The PDK used here is ASAP7 with modified .lib files: the timing, capacitance and power values were changed, while the .lef, .gds and wire RC files are unchanged. All results below are for the modified .lib, and differ from what the original PDK gives.

### config.mk
export PLATFORM = asap7
export DESIGN_NAME = fft_window_loader
export DESIGN_NICKNAME = d
export VERILOG_FILES = /design/src/rtl/fft_window_loader.sv
export SDC_FILE = /design/constraint.sdc
export NUM_CORES = 1
export LEC_CHECK = 0
export ABC_CLOCK_PERIOD_IN_PS = 1660
export BUFFER_PORTS_ARGS = -buffer_cell BUFx2_ASAP7_75t_R
export CAP_MARGIN = 20
export CORE_MARGIN = 0.75
export CORE_UTILIZATION = 40
export CORNER = TC
export CTS_CLUSTER_DIAMETER = 15
export DETAILED_ROUTE_END_ITERATION = 12
export GPL_TIMING_DRIVEN = 0
export PLACE_DENSITY = 0.56
export SKIP_LAST_GASP = 1
export SLEW_MARGIN = 30
export SYNTH_ARGS = -nofsm -noshare
export SYNTH_HDL_FRONTEND = slang
export SYNTH_SLANG_ARGS = --single-unit
export TC_NLDM_LIB_FILES = /design/modified/asap7sc7p5t_AO_RVT_TT_nldm_211120.lib /design/modified/asap7sc7p5t_INVBUF_RVT_TT_nldm_220122.lib /design/modified/asap7sc7p5t_OA_RVT_TT_nldm_211120.lib /design/modified/asap7sc7p5t_SIMPLE_RVT_TT_nldm_211120.lib /design/modified/asap7sc7p5t_SEQ_RVT_TT_nldm_220123.lib
### constraint.sdc
# times in ps, capacitances in fF
create_clock -name clk -period 1660 [get_ports clk]
set_input_delay 83 -clock clk [delete_from_list [all_inputs] [get_ports clk]]
set_output_delay 83 -clock clk [all_outputs]
set_load 0.5 [all_outputs]
### src/rtl/fft_window_loader.sv
// fft_window_loader: applies Hann weighting to a real sample stream and loads
// the FFT working RAM in bit-reversed order. Once a full frame is written it
// pulses fft_start, then holds off new samples until the FFT reports done.
module fft_window_loader #(
    parameter int unsigned width = 16,
    parameter int unsigned N_2   = 11,
    parameter int unsigned N     = 2048
) (
    input  logic                 clk,
    input  logic                 reset,
    input  logic [width-1:0]     sample,
    input  logic                 sample_valid,
    output logic                 sample_ready,
    output logic [N_2-1:0]       hann_idx,
    input  logic [width-1:0]     hann_coef,
    output logic                 we,
    output logic [N_2-1:0]       wadr,
    output logic [2*width-1:0]   wd,
    output logic                 fft_start,
    input  logic                 fft_done,
    output logic                 overrun
);

    localparam int unsigned   prod_w   = 2 * width + 1;
    localparam int unsigned   shift    = width + 5;
    localparam logic [N_2-1:0] last_idx = N_2'(N - 1);

    typedef enum logic {
        FILL = 1'b0,
        WAIT = 1'b1
    } state_t;

    state_t                   state;
    logic [N_2-1:0]           count;
    logic                     take;

    logic                     s1_valid;
    logic [width-1:0]         s1_sample;
    logic [N_2-1:0]           s1_idx;
    logic                     s2_last;

    logic signed [prod_w-1:0] prod;
    logic [N_2-1:0]           rev_idx;

    // Ready follows the FSM state and is forced low while reset is asserted.
    assign sample_ready = (state == FILL) && !reset;
    assign take         = sample_valid && sample_ready;

    // The LUT address is the running sample count so the coefficient lines up with stage 1.
    assign hann_idx = count;

    // Signed sample times unsigned coefficient, widened before the multiply.
    assign prod = prod_w'($signed(s1_sample)) * prod_w'($signed({1'b0, hann_coef}));

    // Bit-reversed write address from the stage-1 sample index.
    always_comb begin
        rev_idx = '0;
        for (int i = 0; i < N_2; i++) begin
            rev_idx[i] = s1_idx[N_2-1-i];
        end
    end

    // FSM, two-stage write pipeline and sticky overrun flag.
    always_ff @(posedge clk) begin
        if (reset) begin
            state     <= FILL;
            count     <= '0;
            s1_valid  <= 1'b0;
            s1_sample <= '0;
            s1_idx    <= '0;
            s2_last   <= 1'b0;
            we        <= 1'b0;
            wadr      <= '0;
            wd        <= '0;
            fft_start <= 1'b0;
            overrun   <= 1'b0;
        end else begin
            s1_valid <= take;
            if (take) begin
                s1_sample <= sample;
                s1_idx    <= count;
            end

            we      <= s1_valid;
            s2_last <= s1_valid && (s1_idx == last_idx);
            if (s1_valid) begin
                wadr <= rev_idx;
                wd   <= {width'(prod >>> shift), width'(0)};
            end

            fft_start <= s2_last;

            if (sample_valid && !sample_ready) begin
                overrun <= 1'b1;
            end

            case (state)
                FILL: begin
                    if (take) begin
                        count <= count + N_2'(1);
                        if (count == last_idx) begin
                            state <= WAIT;
                        end
                    end
                end
                WAIT: begin
                    if (fft_done) begin
                        state <= FILL;
                        count <= '0;
                    end
                end
                default: state <= FILL;
            endcase
        end
    end

endmodule

### asap7_excerpts/config.mk
# Excerpt of asap7/config.mk
# The design's config.mk overrides what is set with ?=.
export DONT_USE_CELLS          = *x1p*_ASAP7* *xp*_ASAP7*
export DONT_USE_CELLS          += SDF* ICG*
export IO_PLACER_H             ?= M4
export IO_PLACER_V             ?= M5
export MIN_ROUTING_LAYER       ?= M2
export MIN_CLK_ROUTING_LAYER   ?= M4
export MAX_ROUTING_LAYER       ?= M7
### asap7_excerpts/tech.lef
# Excerpt of asap7/lef/asap7_tech_1x_201209.lef
LAYER M1
  TYPE ROUTING ;
  DIRECTION VERTICAL ;
  PITCH 0.036 ;
  WIDTH 0.018 ;
END M1
LAYER M2
  TYPE ROUTING ;
  DIRECTION HORIZONTAL ;
  WIDTH 0.018 ;
  PITCH 0.045 0.036 ;
END M2
LAYER M3
  TYPE ROUTING ;
  DIRECTION VERTICAL ;
  PITCH 0.036 ;
  WIDTH 0.018 ;
END M3
LAYER M4
  TYPE ROUTING ;
  DIRECTION HORIZONTAL ;
  PITCH 0.048 ;
  WIDTH 0.024 ;
END M4
LAYER M5
  TYPE ROUTING ;
  DIRECTION VERTICAL ;
  PITCH 0.048 ;
  WIDTH 0.024 ;
END M5
LAYER M6
  TYPE ROUTING ;
  DIRECTION HORIZONTAL ;
  PITCH 0.064 ;
  WIDTH 0.032 ;
END M6
LAYER M7
  TYPE ROUTING ;
  DIRECTION VERTICAL ;
  PITCH 0.064 ;
  WIDTH 0.032 ;
  TYPE ROUTING ;
  DIRECTION VERTICAL ;
END M7
# Excerpt of asap7/lef/asap7sc7p5t_28_R_1x_220121a.lef
SITE asap7sc7p5t
  CLASS CORE ;
  SIZE 0.054 BY 0.270 ;
END asap7sc7p5t
### asap7_excerpts/setRC.tcl
# Excerpt of asap7/setRC.tcl
# Resistance in kohm and capacitance in fF, per um of wire. Final timing uses extracted values instead.
set_layer_rc -layer M2 -resistance 4.62311E-02 -capacitance 1.84542E-01
set_layer_rc -layer M3 -resistance 3.63251E-02 -capacitance 1.53955E-01
set_layer_rc -layer M4 -resistance 2.03083E-02 -capacitance 1.89434E-01
set_layer_rc -layer M5 -resistance 1.93005E-02 -capacitance 1.71593E-01
set_layer_rc -layer M6 -resistance 1.18619E-02 -capacitance 1.76146E-01
set_layer_rc -layer M7 -resistance 1.25311E-02 -capacitance 1.47030E-01
set_wire_rc -signal -resistance 3.23151E-02 -capacitance 1.73323E-01
set_wire_rc -clock -resistance 5.13971E-02 -capacitance 1.44549E-01
### asap7_excerpts/modified/cells.lib
/* modified .lib (not the original values) */
/* An excerpt, not the whole library; the values are the modified ones that the flow read. Cells:
   for some kinds of gate, the type with the most total area after synthesis (run 1). It also covers
   part of the worst setup path after layout (run 1). Some of that path's arcs have their delay
   table, with only the index points near the path's slews and loads. Where several tables fit an
   arc's edges, the slowest sets its delay; tables that set no delay on this path are left out.
   Further tables are examples, with their first few index points only. All files have the units and
   conditions of the first. Other cells, attributes and tables are omitted. */
/* /design/modified/asap7sc7p5t_AO_RVT_TT_nldm_211120.lib (modified) */
library (asap7sc7p5t_AO_RVT_TT_nldm_211120) {
  delay_model : table_lookup;
  capacitive_load_unit (1,ff);
  leakage_power_unit : "1pW";
  time_unit : "1ps";
  voltage_unit : "1V";
  input_threshold_pct_fall : 50;
  input_threshold_pct_rise : 50;
  nom_voltage : 0.7;
  output_threshold_pct_fall : 50;
  output_threshold_pct_rise : 50;
  slew_lower_threshold_pct_fall : 10;
  slew_lower_threshold_pct_rise : 10;
  slew_upper_threshold_pct_fall : 90;
  slew_upper_threshold_pct_rise : 90;
  lu_table_template (delay_template_7x7_x1) {
    variable_1 : input_net_transition;
    variable_2 : total_output_net_capacitance;
  }
  cell (AO21x1_ASAP7_75t_R) {
    area : 0.08748;
    leakage_power () {
      value : 86.1464;
    }
    pin (Y) {
      direction : output;
      function : "(A1 * A2) + (B)";
      timing () {
        related_pin : "A2";
        timing_sense : positive_unate;
        timing_type : combinational;
        cell_fall (delay_template_7x7_x1) {
          index_1 ("5, 10");
          index_2 ("2.88, 5.76, 11.52");
          values ( \
            "28.5031, 38.6322, 58.3389", \
            "29.8904, 40.0258, 59.7413" \
          );
        }
      }
    }
    pin (A1) {
      direction : input;
      capacitance : 0.611627;
      rise_capacitance : 0.611627;
      fall_capacitance : 0.602227;
    }
    pin (A2) {
      direction : input;
      capacitance : 0.627022;
      rise_capacitance : 0.627022;
      fall_capacitance : 0.626571;
    }
    pin (B) {
      direction : input;
      capacitance : 0.627811;
      rise_capacitance : 0.620961;
      fall_capacitance : 0.627811;
    }
  }
}
/* /design/modified/asap7sc7p5t_INVBUF_RVT_TT_nldm_220122.lib (modified) */
library (asap7sc7p5t_INVBUF_RVT_TT_nldm_211120) {
  lu_table_template (delay_template_7x7_x1) {
    variable_1 : input_net_transition;
    variable_2 : total_output_net_capacitance;
  }
  cell (BUFx2_ASAP7_75t_R) {
    area : 0.0729;
    leakage_power () {
      value : 47.7491;
    }
    pin (Y) {
      direction : output;
      function : "A";
      timing () {
        related_pin : "A";
        timing_sense : positive_unate;
        timing_type : combinational;
        cell_rise (delay_template_7x7_x1) {
          index_1 ("40, 80, 160, 320");
          index_2 ("5.76, 11.52, 23.04");
          values ( \
            "28.2134, 36.9944, 54.3364", \
            "33.9074, 42.7356, 60.1185", \
            "41.5698, 50.419, 67.8203", \
            "51.6789, 60.5755, 77.8331" \
          );
        }
      }
    }
    pin (A) {
      direction : input;
      capacitance : 0.411395;
      rise_capacitance : 0.411395;
      fall_capacitance : 0.411357;
    }
  }
  cell (INVx1_ASAP7_75t_R) {
    area : 0.04374;
    leakage_power () {
      value : 35.8112;
    }
    pin (Y) {
      direction : output;
      function : "!A";
      timing () {
        related_pin : "A";
        timing_sense : negative_unate;
        timing_type : combinational;
        cell_rise (delay_template_7x7_x1) {
          index_1 ("20, 40");
          index_2 ("0.72, 1.44, 2.88, 5.76, 11.52");
          values ( \
            "12.2888, 16.1847, 22.4345, 34.405, 58.3443", \
            "16.6313, 21.9405, 29.9303, 42.3596, 66.2638" \
          );
        }
      }
    }
    pin (A) {
      direction : input;
      capacitance : 0.712917;
      rise_capacitance : 0.712917;
      fall_capacitance : 0.712594;
    }
  }
}
/* /design/modified/asap7sc7p5t_OA_RVT_TT_nldm_211120.lib (modified) */
library (asap7sc7p5t_OA_RVT_TT_nldm_211120) {
  lu_table_template (delay_template_7x7_x1) {
    variable_1 : input_net_transition;
    variable_2 : total_output_net_capacitance;
  }
  cell (OA211x2_ASAP7_75t_R) {
    area : 0.11664;
    leakage_power () {
      value : 90.3142;
    }
    pin (Y) {
      direction : output;
      function : "(A1 * B * C) + (A2 * B * C)";
      timing () {
        related_pin : "A1";
        timing_sense : positive_unate;
        timing_type : combinational;
        cell_fall (delay_template_7x7_x1) {
          index_1 ("10, 20, 40");
          index_2 ("1.44, 2.88");
          values ( \
            "22.0455, 24.6799", \
            "23.615, 26.2633", \
            "26.9433, 29.5573" \
          );
        }
      }
    }
    pin (A1) {
      direction : input;
      capacitance : 0.53202;
      rise_capacitance : 0.526604;
      fall_capacitance : 0.53202;
    }
    pin (A2) {
      direction : input;
      capacitance : 0.56343;
      rise_capacitance : 0.56315;
      fall_capacitance : 0.56343;
    }
    pin (B) {
      direction : input;
      capacitance : 0.429255;
      rise_capacitance : 0.429255;
      fall_capacitance : 0.422428;
    }
    pin (C) {
      direction : input;
      capacitance : 0.440855;
      rise_capacitance : 0.440855;
      fall_capacitance : 0.431483;
    }
  }
}
/* /design/modified/asap7sc7p5t_SIMPLE_RVT_TT_nldm_211120.lib (modified) */
library (asap7sc7p5t_SIMPLE_RVT_TT_nldm_211120) {
  lu_table_template (delay_template_7x7_x1) {
    variable_1 : input_net_transition;
    variable_2 : total_output_net_capacitance;
  }
  power_lut_template (power_template_7x7_x1) {
    variable_1 : input_transition_time;
    variable_2 : total_output_net_capacitance;
  }
  cell (AND2x2_ASAP7_75t_R) {
    area : 0.08748;
    leakage_power () {
      value : 64.408;
    }
    pin (Y) {
      direction : output;
      function : "(A * B)";
      timing () {
        related_pin : "A";
        timing_sense : positive_unate;
        timing_type : combinational;
        cell_rise (delay_template_7x7_x1) {
          index_1 ("20, 40");
          index_2 ("1.44, 2.88");
          values ( \
            "19.6994, 22.7604", \
            "22.9573, 26.0694" \
          );
        }
      }
      internal_power () {
        related_pin : "B";
        rise_power (power_template_7x7_x1) {
          index_1 ("5, 10");
          index_2 ("1.44, 2.88");
          values ( \
            "0.12607, 0.131777", \
            "0.123635, 0.12928" \
          );
        }
      }
    }
    pin (A) {
      direction : input;
      capacitance : 0.362494;
      rise_capacitance : 0.362494;
      fall_capacitance : 0.352577;
    }
    pin (B) {
      direction : input;
      capacitance : 0.394741;
      rise_capacitance : 0.394519;
      fall_capacitance : 0.394741;
    }
  }
  cell (FAx1_ASAP7_75t_R) {
    area : 0.20412;
    leakage_power () {
      value : 101.851;
    }
    pin (CON) {
      direction : output;
      function : "(!A * !B) + (!A * !CI) + (!B * !CI)";
      internal_power () {
        related_pin : "CI";
        when : "(!A * B)";
        rise_power (power_template_7x7_x1) {
          index_1 ("5, 10, 20");
          index_2 ("0.72, 1.44");
          values ( \
            "0.294923, 0.296068", \
            "0.292837, 0.293845", \
            "0.286471, 0.289528" \
          );
        }
      }
    }
    pin (SN) {
      direction : output;
      function : "(A * B * !CI) + (A * !B * CI) + (!A * B * CI) + (!A * !B * !CI)";
    }
    pin (A) {
      direction : input;
      capacitance : 1.66253;
      rise_capacitance : 1.65919;
      fall_capacitance : 1.66253;
    }
    pin (B) {
      direction : input;
      capacitance : 1.81701;
      rise_capacitance : 1.81623;
      fall_capacitance : 1.81701;
    }
    pin (CI) {
      direction : input;
      capacitance : 1.35996;
      rise_capacitance : 1.35799;
      fall_capacitance : 1.35996;
    }
  }
  cell (MAJx2_ASAP7_75t_R) {
    area : 0.13122;
    pin (Y) {
      direction : output;
      function : "(A * B) + (A * C) + (B * C)";
      timing () {
        related_pin : "C";
        timing_sense : positive_unate;
        timing_type : combinational;
        when : "(!A * B)";
        cell_fall (delay_template_7x7_x1) {
          index_1 ("5, 10, 20");
          index_2 ("1.44, 2.88, 5.76");
          values ( \
            "27.6447, 31.2671, 37.2388", \
            "29.3019, 32.9288, 38.8996", \
            "32.2382, 35.866, 41.8362" \
          );
        }
      }
    }
    pin (A) {
      direction : input;
      capacitance : 0.543832;
      rise_capacitance : 0.543501;
      fall_capacitance : 0.543832;
    }
    pin (B) {
      direction : input;
      capacitance : 1.02622;
      rise_capacitance : 1.01808;
      fall_capacitance : 1.02622;
    }
    pin (C) {
      direction : input;
      capacitance : 0.872699;
      rise_capacitance : 0.872699;
      fall_capacitance : 0.871942;
    }
  }
  cell (NAND2x1_ASAP7_75t_R) {
    area : 0.08748;
    leakage_power () {
      value : 38.3189;
    }
    pin (Y) {
      direction : output;
      function : "(!A) + (!B)";
      timing () {
        related_pin : "A";
        timing_sense : negative_unate;
        timing_type : combinational;
        cell_rise (delay_template_7x7_x1) {
          index_1 ("5, 10");
          index_2 ("0.72, 1.44");
          values ( \
            "10.4809, 13.4747", \
            "12.2134, 15.3055" \
          );
        }
      }
    }
    pin (A) {
      direction : input;
      capacitance : 1.04959;
      rise_capacitance : 1.04959;
      fall_capacitance : 1.01121;
    }
    pin (B) {
      direction : input;
      capacitance : 1.04975;
      rise_capacitance : 1.04817;
      fall_capacitance : 1.04975;
    }
  }
  cell (NOR2x1_ASAP7_75t_R) {
    area : 0.08748;
    leakage_power () {
      value : 29.5426;
    }
    pin (Y) {
      direction : output;
      function : "(!A * !B)";
      timing () {
        related_pin : "A";
        timing_sense : negative_unate;
        timing_type : combinational;
        cell_rise (delay_template_7x7_x1) {
          index_1 ("5, 10, 20");
          index_2 ("0.72, 1.44");
          values ( \
            "6.36236, 8.28569", \
            "7.39311, 9.33163", \
            "9.02966, 11.1867" \
          );
        }
      }
    }
    pin (A) {
      direction : input;
      capacitance : 1.15156;
      rise_capacitance : 1.1083;
      fall_capacitance : 1.15156;
    }
    pin (B) {
      direction : input;
      capacitance : 1.16976;
      rise_capacitance : 1.16976;
      fall_capacitance : 1.16692;
    }
  }
  cell (OR2x2_ASAP7_75t_R) {
    area : 0.08748;
    leakage_power () {
      value : 103.628;
    }
    pin (Y) {
      direction : output;
      function : "(A) + (B)";
      timing () {
        related_pin : "B";
        timing_sense : positive_unate;
        timing_type : combinational;
        cell_fall (delay_template_7x7_x1) {
          index_1 ("80, 160");
          index_2 ("1.44, 2.88");
          values ( \
            "38.3226, 41.6631", \
            "48.855, 52.4746" \
          );
        }
      }
    }
    pin (A) {
      direction : input;
      capacitance : 0.476314;
      rise_capacitance : 0.465731;
      fall_capacitance : 0.476314;
    }
    pin (B) {
      direction : input;
      capacitance : 0.489518;
      rise_capacitance : 0.489518;
      fall_capacitance : 0.488385;
    }
  }
  cell (TIELOx1_ASAP7_75t_R) {
    area : 0.04374;
    leakage_power () {
      value : 1.09269;
    }
    pin (L) {
      direction : output;
      function : "0";
    }
  }
  cell (XNOR2x2_ASAP7_75t_R) {
    area : 0.16038;
    leakage_power () {
      value : 99.3455;
    }
    pin (Y) {
      direction : output;
      function : "(A * B) + (!A * !B)";
      timing () {
        related_pin : "A";
        timing_sense : positive_unate;
        timing_type : combinational;
        when : "B";
        cell_rise (delay_template_7x7_x1) {
          index_1 ("5, 10");
          index_2 ("1.44, 2.88");
          values ( \
            "13.4065, 15.669", \
            "14.1133, 16.3756" \
          );
        }
      }
    }
    pin (A) {
      direction : input;
      capacitance : 1.02129;
      rise_capacitance : 1.01681;
      fall_capacitance : 1.02129;
    }
    pin (B) {
      direction : input;
      capacitance : 0.987365;
      rise_capacitance : 0.987365;
      fall_capacitance : 0.877559;
    }
  }
}
/* /design/modified/asap7sc7p5t_SEQ_RVT_TT_nldm_220123.lib (modified) */
library (asap7sc7p5t_SEQ_RVT_TT_nldm_220123) {
  lu_table_template (delay_template_7x7) {
    variable_1 : input_net_transition;
    variable_2 : total_output_net_capacitance;
  }
  power_lut_template (passive_power_template_7x1) {
    variable_1 : input_transition_time;
  }
  cell (DFFHQNx1_ASAP7_75t_R) {
    area : 0.2916;
    leakage_power () {
      value : 158.519;
    }
    pin (QN) {
      direction : output;
      function : "IQN";
      timing () {
        related_pin : "CLK";
        timing_sense : non_unate;
        timing_type : rising_edge;
        cell_fall (delay_template_7x7) {
          index_1 ("10, 20, 40");
          index_2 ("2.88, 5.76, 11.52");
          values ( \
            "33.9825, 40.9415, 52.4923", \
            "35.8144, 42.7751, 54.33", \
            "38.966, 45.9278, 57.4913" \
          );
        }
      }
    }
    pin (CLK) {
      direction : input;
      capacitance : 0.379789;
      rise_capacitance : 0.379574;
      fall_capacitance : 0.379789;
      internal_power () {
        when : "(!D * !QN)";
        fall_power (passive_power_template_7x1) {
          index_1 ("5, 10, 20");
          values ( \
            "0.803372, 0.798567, 0.790308" \
          );
        }
      }
    }
    pin (D) {
      direction : input;
      capacitance : 0.447058;
      rise_capacitance : 0.447058;
      fall_capacitance : 0.444565;
    }
    ff (IQN,IQNN) {
      clocked_on : "CLK";
      next_state : "!D";
    }
  }
}
Results with the modified .lib:
==> Cells and area after synthesis (run 1), for the excerpt's cell types <==
{ "synth_cell_usage": {"columns": ["lib_cell", "n", "area_um2"], "rows": [
  ["FAx1", 187, 38.170],
  ["AND2x2", 229, 20.033],
  ["DFFHQNx1", 67, 19.537],
  ["INVx1", 387, 16.927],
  ["BUFx2", 117, 8.529],
  ["XNOR2x2", 45, 7.217],
  ["OA211x2", 56, 6.532],
  ["NOR2x1", 74, 6.474],
  ["NAND2x1", 56, 4.899],
  ["AO21x1", 53, 4.636],
  ["OR2x2", 38, 3.324],
  ["MAJx2", 25, 3.280],
  ["TIELOx1", 1, 0.044],
  ["types not in the excerpt (29)", 250, 29.291],
  ["all cells", 1585, 168.895]
]} }

==> Slew, load and delay along the final worst setup path (run 1) <==
Loads are pin plus wire capacitance. Wire resistance can move a delay away from a plain table lookup.
{ "layout_launch": {"path_kind": "register -> register", "launch_clock_arrival_ps": 44.7} }
{ "layout_arcs": {"columns": ["lib_cell", "pins", "edges", "input_wire_delay_ps", "in_slew_ps", "fanout", "load_cap_fF", "arc_delay_ps", "t_out_ps"], "rows": [
  ["DFFHQNx1", "CLK->QN", "rise->fall", 0.0, 17.6, 4, 3.53, 36.7, 81.4],
  ["INVx1", "A->Y", "fall->rise", 0.4, 22.7, 10, 8.91, 47.3, 129.1],
  ["BUFx2", "A->Y", "rise->rise", 3.5, 91.1, 10, 6.79, 35.9, 168.5],
  ["AND2x2", "A->Y", "rise->rise", 2.1, 28.6, 1, 1.86, 22.0, 192.6],
  ["FAx1", "B->SN", "rise->fall", 0.1, 12.0, 1, 0.75, 40.2, 232.9],
  ["INVx1", "A->Y", "fall->rise", 0.1, 28.1, 1, 1.95, 20.9, 253.8],
  ["FAx1", "B->CON", "rise->fall", 0.1, 25.7, 1, 0.81, 23.1, 277.0],
  ["FAx1", "CON->SN", "fall->rise", 0.0, 26.1, 1, 0.82, 19.1, 296.2],
  ["INVx1", "A->Y", "rise->fall", 0.1, 38.6, 1, 1.86, 20.5, 316.8],
  ["FAx1", "A->CON", "fall->rise", 0.2, 23.6, 2, 1.91, 35.0, 351.9],
  ["FAx1", "CON->SN", "rise->fall", 0.0, 54.0, 1, 0.87, 21.8, 373.7],
  ["INVx1", "A->Y", "fall->rise", 0.1, 31.5, 1, 1.70, 20.7, 394.5],
  ["FAx1", "A->SN", "rise->fall", 0.1, 24.5, 1, 0.85, 46.5, 441.1],
  ["INVx1", "A->Y", "fall->rise", 0.1, 30.8, 1, 1.90, 21.5, 462.7],
  ["FAx1", "B->SN", "rise->fall", 0.1, 26.1, 1, 1.10, 51.1, 514.0],
  ["INVx1", "A->Y", "fall->rise", 0.1, 38.2, 1, 1.86, 23.6, 537.7],
  ["FAx1", "B->SN", "rise->fall", 0.1, 27.9, 3, 2.79, 83.8, 621.7],
  ["OR2x2", "B->Y", "fall->fall", 0.2, 87.0, 1, 1.62, 39.6, 661.4],
  ["MAJx2", "C->Y", "fall->fall", 0.3, 13.2, 1, 1.04, 29.2, 690.9],
  ["MAJx2", "C->Y", "fall->fall", 0.1, 12.7, 1, 1.08, 29.2, 720.2],
  ["MAJx2", "C->Y", "fall->fall", 0.1, 13.1, 3, 2.59, 32.8, 753.1],
  ["AND2x2", "A->Y", "fall->fall", 0.6, 17.7, 2, 1.78, 21.5, 775.2],
  ["AO21x1", "A2->Y", "fall->fall", 0.1, 9.5, 4, 3.94, 33.3, 808.5],
  ["OA211x2", "A1->Y", "fall->fall", 0.4, 33.8, 1, 0.72, 24.6, 833.5],
  ["OR4x1", "A->Y", "fall->fall", 0.1, 8.7, 1, 0.57, 29.0, 862.6]
]} }
{ "layout_path_end": {"arrival_time_ps": 862.6, "required_ps": 1699.9, "path_slack_ps": 837.3} }

Results with the modified .lib:
==> results of run 1 <==
## power by group
part	total, mW	internal [mW]	switching, mW
clock	0.0390	0.0232	0.0158
sequential	0.0799	0.0771	0.00277
combinational	0.716	0.343	0.372
total	0.835	0.444	0.391
## flip-flops by register name (all words and copies together) (netlist names)
| name | count |
|---|---|
| s1_sample | 16 |
| wd | 12 |
| hann_idx | 11 |
| s1_idx | 11 |
| wadr | 11 |
| fft_start | 1 |
| overrun | 1 |
| s1_valid | 1 |
| s2_last | 1 |
| state | 1 |
| we | 1 |
## synth_stat cells, types with 4 or more instances
cell / number / area, sq um
OA21x2: 44 / 4.49
OR5x1: 6 / 0.700
BUFx2: 117 / 8.53
INVx1: 387 / 16.9
FAx1: 187 / 38.2
AND3x1: 38 / 3.32
AOI211x1: 7 / 1.22
MAJx2: 25 / 3.28
OR3x1: 26 / 2.27
OAI21x1: 5 / 0.583
AND2x2: 229 / 20.0
AO21x1: 53 / 4.64
AOI21x1: 18 / 2.10
NAND2x1: 56 / 4.90
AOI22x1: 4 / 0.583
AND4x1: 12 / 1.22
XOR2x2: 38 / 6.09
OR4x1: 9 / 0.919
XNOR2x2: 45 / 7.22
AO32x1: 7 / 0.816
OA211x2: 56 / 6.53
INVx2: 5 / 0.292
OR2x2: 38 / 3.32
NOR2x1: 74 / 6.47
DFFHQNx1: 67 / 19.5
NOR3x1: 6 / 0.962
## per-stage QoR
step                      setup WS (ps)  utilization  instance area [sq um]
after floorplan                     895            -                    170
after global placement              804        0.430                    179
after detailed placement            810        0.430                    179
after CTS                           834        0.435                    181
after global routing                796        0.435                    181
final                               837        0.435                    181
## worst max-delay path, cell delays in order, from the launching register on
cell and delay (ps):
DFFHQNx1 37, INVx1 47, BUFx2 36, AND2x2 22
FAx1 40, INVx1 21, FAx1 42, INVx1 21
FAx1 57, INVx1 21, FAx1 46, INVx1 22
FAx1 51, INVx1 24, FAx1 84, OR2x2 40
MAJx2 29, MAJx2 29, MAJx2 33, AND2x2 21
AO21x1 33, OA211x2 25, OR4x1 29
## cell type report
type	count	area [sq um]	share of cell area
Inverter	393	17.3	0.0957
Multi-Input combinational cell	1003	123	0.681
Clock inverter	3	0.219	0.00121
Sequential cell	67	19.5	0.108
Clock buffer	13	1.79	0.00993
Buffer	121	9.05	0.0501
Timing Repair Buffer	64	4.67	0.0258
Tie cell	16	0.700	0.00388
Tap cell	150	4.37	0.0242
## worst max-delay path by stage
| stage | from | to | cells past startpoint | slack [ps] |
|---|---|---|---|---|
| finish | s1_sample[4]$_SDFFE_PP0P_ | wd[24]$_SDFFE_PP0P_ | 22 | 837 |
| global route | s1_sample[4]$_SDFFE_PP0P_ | wd[24]$_SDFFE_PP0P_ | 22 | 796 |
| CTS | s1_sample[15]$_SDFFE_PP0P_ | wd[24]$_SDFFE_PP0P_ | 22 | 834 |
| detailed placement | hann_coef[1] | wd[19]$_SDFFE_PP0P_ | 22 | 810 |
| global placement | hann_coef[1] | wd[25]$_SDFFE_PP0P_ | 22 | 804 |
| floorplan | hann_coef[12] | wd[24]$_SDFFE_PP0P_ | 22 | 895 |
## cell families after synthesis
family	count (synthesis)
AOI/OAI and AO/OA	209
DFF	67
adders and majority gates	212
buffers and inverters	514
other	1
and+or+nand+nor	499
xor gates and xnor gates	83
## layer usage
layer  up-vias  GRT usage  routed length [um]
M1        4509          -                   -
M5           0     0.0127                  63
M3         597      0.210                1950
M6           0          0                   0
M2        6908      0.241                1530
M4          71     0.0132                 291
M7           -          0                   0
## placed cells by master, fill, tap and decap left out, types with 9 or more instances in the layout
| cell type | Yosys | routed |
|---|---|---|
| AND2x2 | 229 | 229 |
| AND3x1 | 38 | 38 |
| AND4x1 | 12 | 12 |
| AO21x1 | 53 | 53 |
| AOI21x1 | 18 | 18 |
| BUFx2 | 117 | 181 |
| BUFx4 | 0 | 9 |
| DFFHQNx1 | 67 | 67 |
| FAx1 | 187 | 187 |
| INVx1 | 387 | 387 |
| MAJx2 | 25 | 25 |
| NAND2x1 | 56 | 56 |
| NOR2x1 | 74 | 74 |
| OA211x2 | 56 | 56 |
| OA21x2 | 44 | 44 |
| OR2x2 | 38 | 38 |
| OR3x1 | 26 | 26 |
| OR4x1 | 9 | 9 |
| TIELOx1 | 1 | 16 |
| XNOR2x2 | 45 | 45 |
| XOR2x2 | 38 | 38 |
==> flow_summary.yaml, run 1 <==
outcome:
  status: "complete, no violations"
critical_path:
  rr_worst_depth: 22
  cp_max_fo: 10
  required_ps: 1700
  cp.arrival_ps: 863
  end_kind: "register"
  cp-start-kind: "register"
  worst-r2r-setup-slack_ps: 837
  r2r_start: "s1_sample[4]$_SDFFE_PP0P_"
  r2r_end: "wd[24]$_SDFFE_PP0P_"
  setup.worst_path.class: "reg -> reg"
synth:
  ys_ff_latch: 67
  synth-simple-area-share: 0.265
  synth_comb_area_leader: "simple AND/OR/NAND/NOR gates"
  ys.flop_type: "DFFHQNx1"
  yosysUniqueCellTypes: 42
  yosysSeqAreaShare: 0.116
  synth-compound-area-share: 0.138
  synth_xor_area_frac: 0.0788
  async_flop_share: 0
  syn_avg_cell_area_sq_um: 0.107
  syn_area_sq_um: 169
  yosys_warnings: 1
  synthCells: 1585
  synth-adder-area-share: 0.245
clock_tree:
  cts_resized: 0
  cts_tree: "built"
  clockBufferDepth: 2
  clock-root-buffer: "BUFx4"
  clk_latency_ps: 45
  cts_setup_buffers: 0
  h-tree-depth: 3
  cts-buffers-inserted: 9
  cts.sinks: 67
  cts_hold_buf: 0
  clk_pin_slew_ps: 18
sta:
  maxSlewViolCount: 0
  fin_crit_sh: 0.496
  hold_ws_ps: 25.1
  rsz0062_at_grt: "no"
  setup_tns_ps: 0
  finalHoldViolations: 0
  max_slew_margin: 0.566
  setup_viol: 0
  fin_skew_ps: 3.78
  timing.fmax_ghz: 1.22
  min_period_ps: 823
  worstMarginPinSlew_ps: 139
floorplan:
  die_y_um: 22.0
  die-area_sq_um: 486
  start_util: 0.406
  die_x_um: 22.0
  boundaryPins: 94
  core_area_sq_um: 416
  rows: 75
worst_hold_path:
  hold-path-endpoint: "fft_start$_SDFF_PP0_"
  hold_depth: 1
  min_from: "s2_last$_SDFF_PP0_"
  holdCritPathClass: "reg -> reg"
grt:
  grt_pass1_vias: 11876
  grt_max_degree: 13
  grt-ovfl-total: 0
  grt_pass1_wl_um: 6130
  grt_usage: 0.0986
placed_design:
  gp_congestion: 0.589
  io_buffers: 64
  hpwl_um: 3290
  dp_cells: 1814
route:
  dr.first_iter.drc_count: 234
  drc: 0
  drtAntennaViolNets: 0
  dr_total_vias: 12085
  routedWlPerCell_um: 2.09
  drt-total-wl_um: 3830
  avgViaCountPerCell: 6.60
  dr.pass1.iters: 4
finish:
  final_cells: 1830
  area_delta_synth_final_pct: 6.93
  fin_nets: 1898
  layout-drive-gt1-share: 0.411
  diodes: 0
  final.fill_count: 2298
flow_run:
  cap_violations: 0
power:
  max-vdd-ir-drop_mv: 1.88
  p_leak_nw: 78.0
  power_density_nw_per_um2: 4620
  finalPower_mw: 0.835
No activity file was read; power rests on OpenSTA's default activity.
==> run 2, diff against run 1 <==
ABC_CLOCK_PERIOD_IN_PS = 765   (was 1660)
clock period = 765 ps   (was 1660 ps; I/O delays follow)
Results with the modified .lib:
==> run 2 against run 1 <==
  * First-iteration DRC count shrank 12%
  * Power up 140%
  * Die area unchanged
  * Sequential power increased by 120%
  * Combinational power grew 140%
  * Design area up 3.2%
  * Routed wire length rose by 1.2%
  * Setup slack lost 810 ps
  * Largest power group unchanged
==> flow_summary.yaml, run 2 (synthesis gave the netlist of run 1 again) <==
sta:
  fin_skew_ps: 3.79
  setup_viol: 0
  timing.fmax_ghz: 1.36
  finalHoldViolations: 0
  max_slew_margin: 0.651
  maxSlewViolCount: 0
  fin_crit_sh: 0.959
  rsz0062_at_grt: "yes"
  worstMarginPinSlew_ps: 112
  setup_tns_ps: 0
  min_period_ps: 734
finish:
  fin_nets: 1951
  layout-drive-gt1-share: 0.438
  diodes: 0
  final_cells: 1883
  final_common_cell: "INVx1"
  largest_reg_flops: 16
  area_delta_synth_final_pct: 10.4
  top_regs: "s1_sample: 16 flops, wd: 12 flops"
  largest-register: "s1_sample"
  final_cell_mix: "INVx1 (377), AND2x2 (229), FAx1 (187)"
critical_path:
  cp_slowest_cell: "FAx1"
  slowest_delay_ps: 93
  required_ps: 805
  worst-r2r-setup-slack_ps: 32
  cp_max_fo: 10
  cp-start-kind: "primary input"
  cp.arrival_ps: 774
  end_kind: "register"
  crit_chain: "BUFx2, BUFx3, BUFx2, AND2x2, FAx1, INVx1, AND3x1, AO21x1, AO22x1, AO32x1, XNOR2x2, FAx1, FAx1, NOR2x1, OA211x2, OR5x1, OA21x2, AO211x2, AO221x1, AOI211x1, BUFx3, OAI21x1, AO32x1"
  setup.worst_path.class: "in -> reg"
  crit_path_frequent_cell: "FAx1"
grt:
  grt_pass1_wl_um: 6160
  grt_usage: 0.0990
  grt_max_degree: 20
  grt-ovfl-total: 0
  grt_pass1_vias: 11959
route:
  drt-total-wl_um: 3880
  routedWlPerCell_um: 2.06
  avgViaCountPerCell: 6.58
  dr.pass1.iters: 4
  drtAntennaViolNets: 0
  dr.first_iter.drc_count: 206
  dr_total_vias: 12393
  drc: 0
power:
  finalPower_mw: 2.00
  p_int_mw: 1.11
  p_leak_nw: 81.7
  pwr-share-comb: 0.870
  max-vdd-ir-drop_mv: 4.94
  p_sw_frac: 0.443
  p_sw_mw: 0.885
  clockPowerShare: 0.042
  power_density_nw_per_um2: 10700
  seqPwrFrac: 0.087
clock_tree:
  clockBufferDepth: 2
  cts-buffers-inserted: 9
  clock-root-buffer: "BUFx4"
  h-tree-depth: 3
  clk_latency_ps: 45
  cts_hold_buf: 0
  cts.sinks: 67
  clk_pin_slew_ps: 18
  cts_tree: "built"
placed_design:
  dp_cells: 1814
  io_buffers: 64
  hpwl_um: 3290
  gp_congestion: 0.589
flow_run:
  cap_violations: 0
outcome:
  status: "complete, no violations"
floorplan:
  die_y_um: 22.0
  die-area_sq_um: 486
  core_area_sq_um: 416
  boundaryPins: 94
  die_x_um: 22.0
  rows: 75
  start_util: 0.406
worst_hold_path:
  holdCritPathClass: "in -> reg"
-- run 2: cell count changes in the layout (fill, tap and decap cells not counted), sizes merged --
cell  previous run  this run
BUF            198       251
-- run 2: repair_timing --
action | CTS | global route
gates cloned | 0 | 0
pin swaps | 12 | 34
setup buffers | 18 | 45
resized for setup | 10 | 46
endpoints found under the hold margin | 0 | 0
endpoints found under the setup margin | 12 | 12
-- run 2: critical path, delay by kind of cell --
kind                       cells  cell delay [ps]
and+or+nand+nor                4              115
xor gates and xnor gates       1               23
buffers and inverters          5              133
adders and majority gates      3              213
AOI/OAI and AO/OA             10              243
-- run 2: power by group through the flow --
| stage | Sequential [mW] | Clock [mW] | Combinational, mW |
|---|---|---|---|
| after floorplan | 0.177 | 0 | 1.41 |
| after global placement | 0.178 | 0 | 1.56 |
| after detailed placement | 0.178 | 0 | 1.56 |
| after CTS | 0.174 | 0.0855 | 1.69 |
| after global routing | 0.175 | 0.0885 | 1.82 |
| final | 0.174 | 0.0846 | 1.74 |
-- run 2: final cells by class --
cell class                 count  area, sq um
buffer                       111         8.65
clock buffer                  13         1.79
clock inverter                 3        0.219
fill                        2308          229
inverter                     393         17.8
multi-input combinational   1003          123
sequential                    67         19.6
tap                          150         4.37
tie                           16        0.700
timing repair buffer         127         10.3
-- run 2: final timing paths --
path	end	from	cells after the start
worst max-delay path	wd[19]$_SDFFE_PP0P_	hann_coef[1]	23
worst max register to register	wd[19]$_SDFFE_PP0P_	s1_sample[2]$_SDFFE_PP0P_	23
worst min register to register	fft_start$_SDFF_PP0_	s2_last$_SDFF_PP0_	1
worst min-delay path	s1_sample[1]$_SDFFE_PP0P_	sample[1]	2
-- run 2: metal layers --
metal	GRT usage	routed length [um]	vias up
M1	-	-	4618
M2	0.241	1510	7081
M3	0.210	2000	634
M4	0.0135	313	60
M5	0.0137	63	0
M6	0	0	0
M7	0	0	-
-- run 2: per-stage QoR --
stage	util	worst slack, ps	cell area, sq um	hold slack (ps)
floorplan	-	34.0	170	26.8
global placement	0.430	-52.3	179	27.1
detailed placement	0.430	-61.0	179	27.0
CTS	0.439	-3.19	182	10.5
global route	0.449	-3.99	186	7.01
finish	0.449	31.0	186	9.35
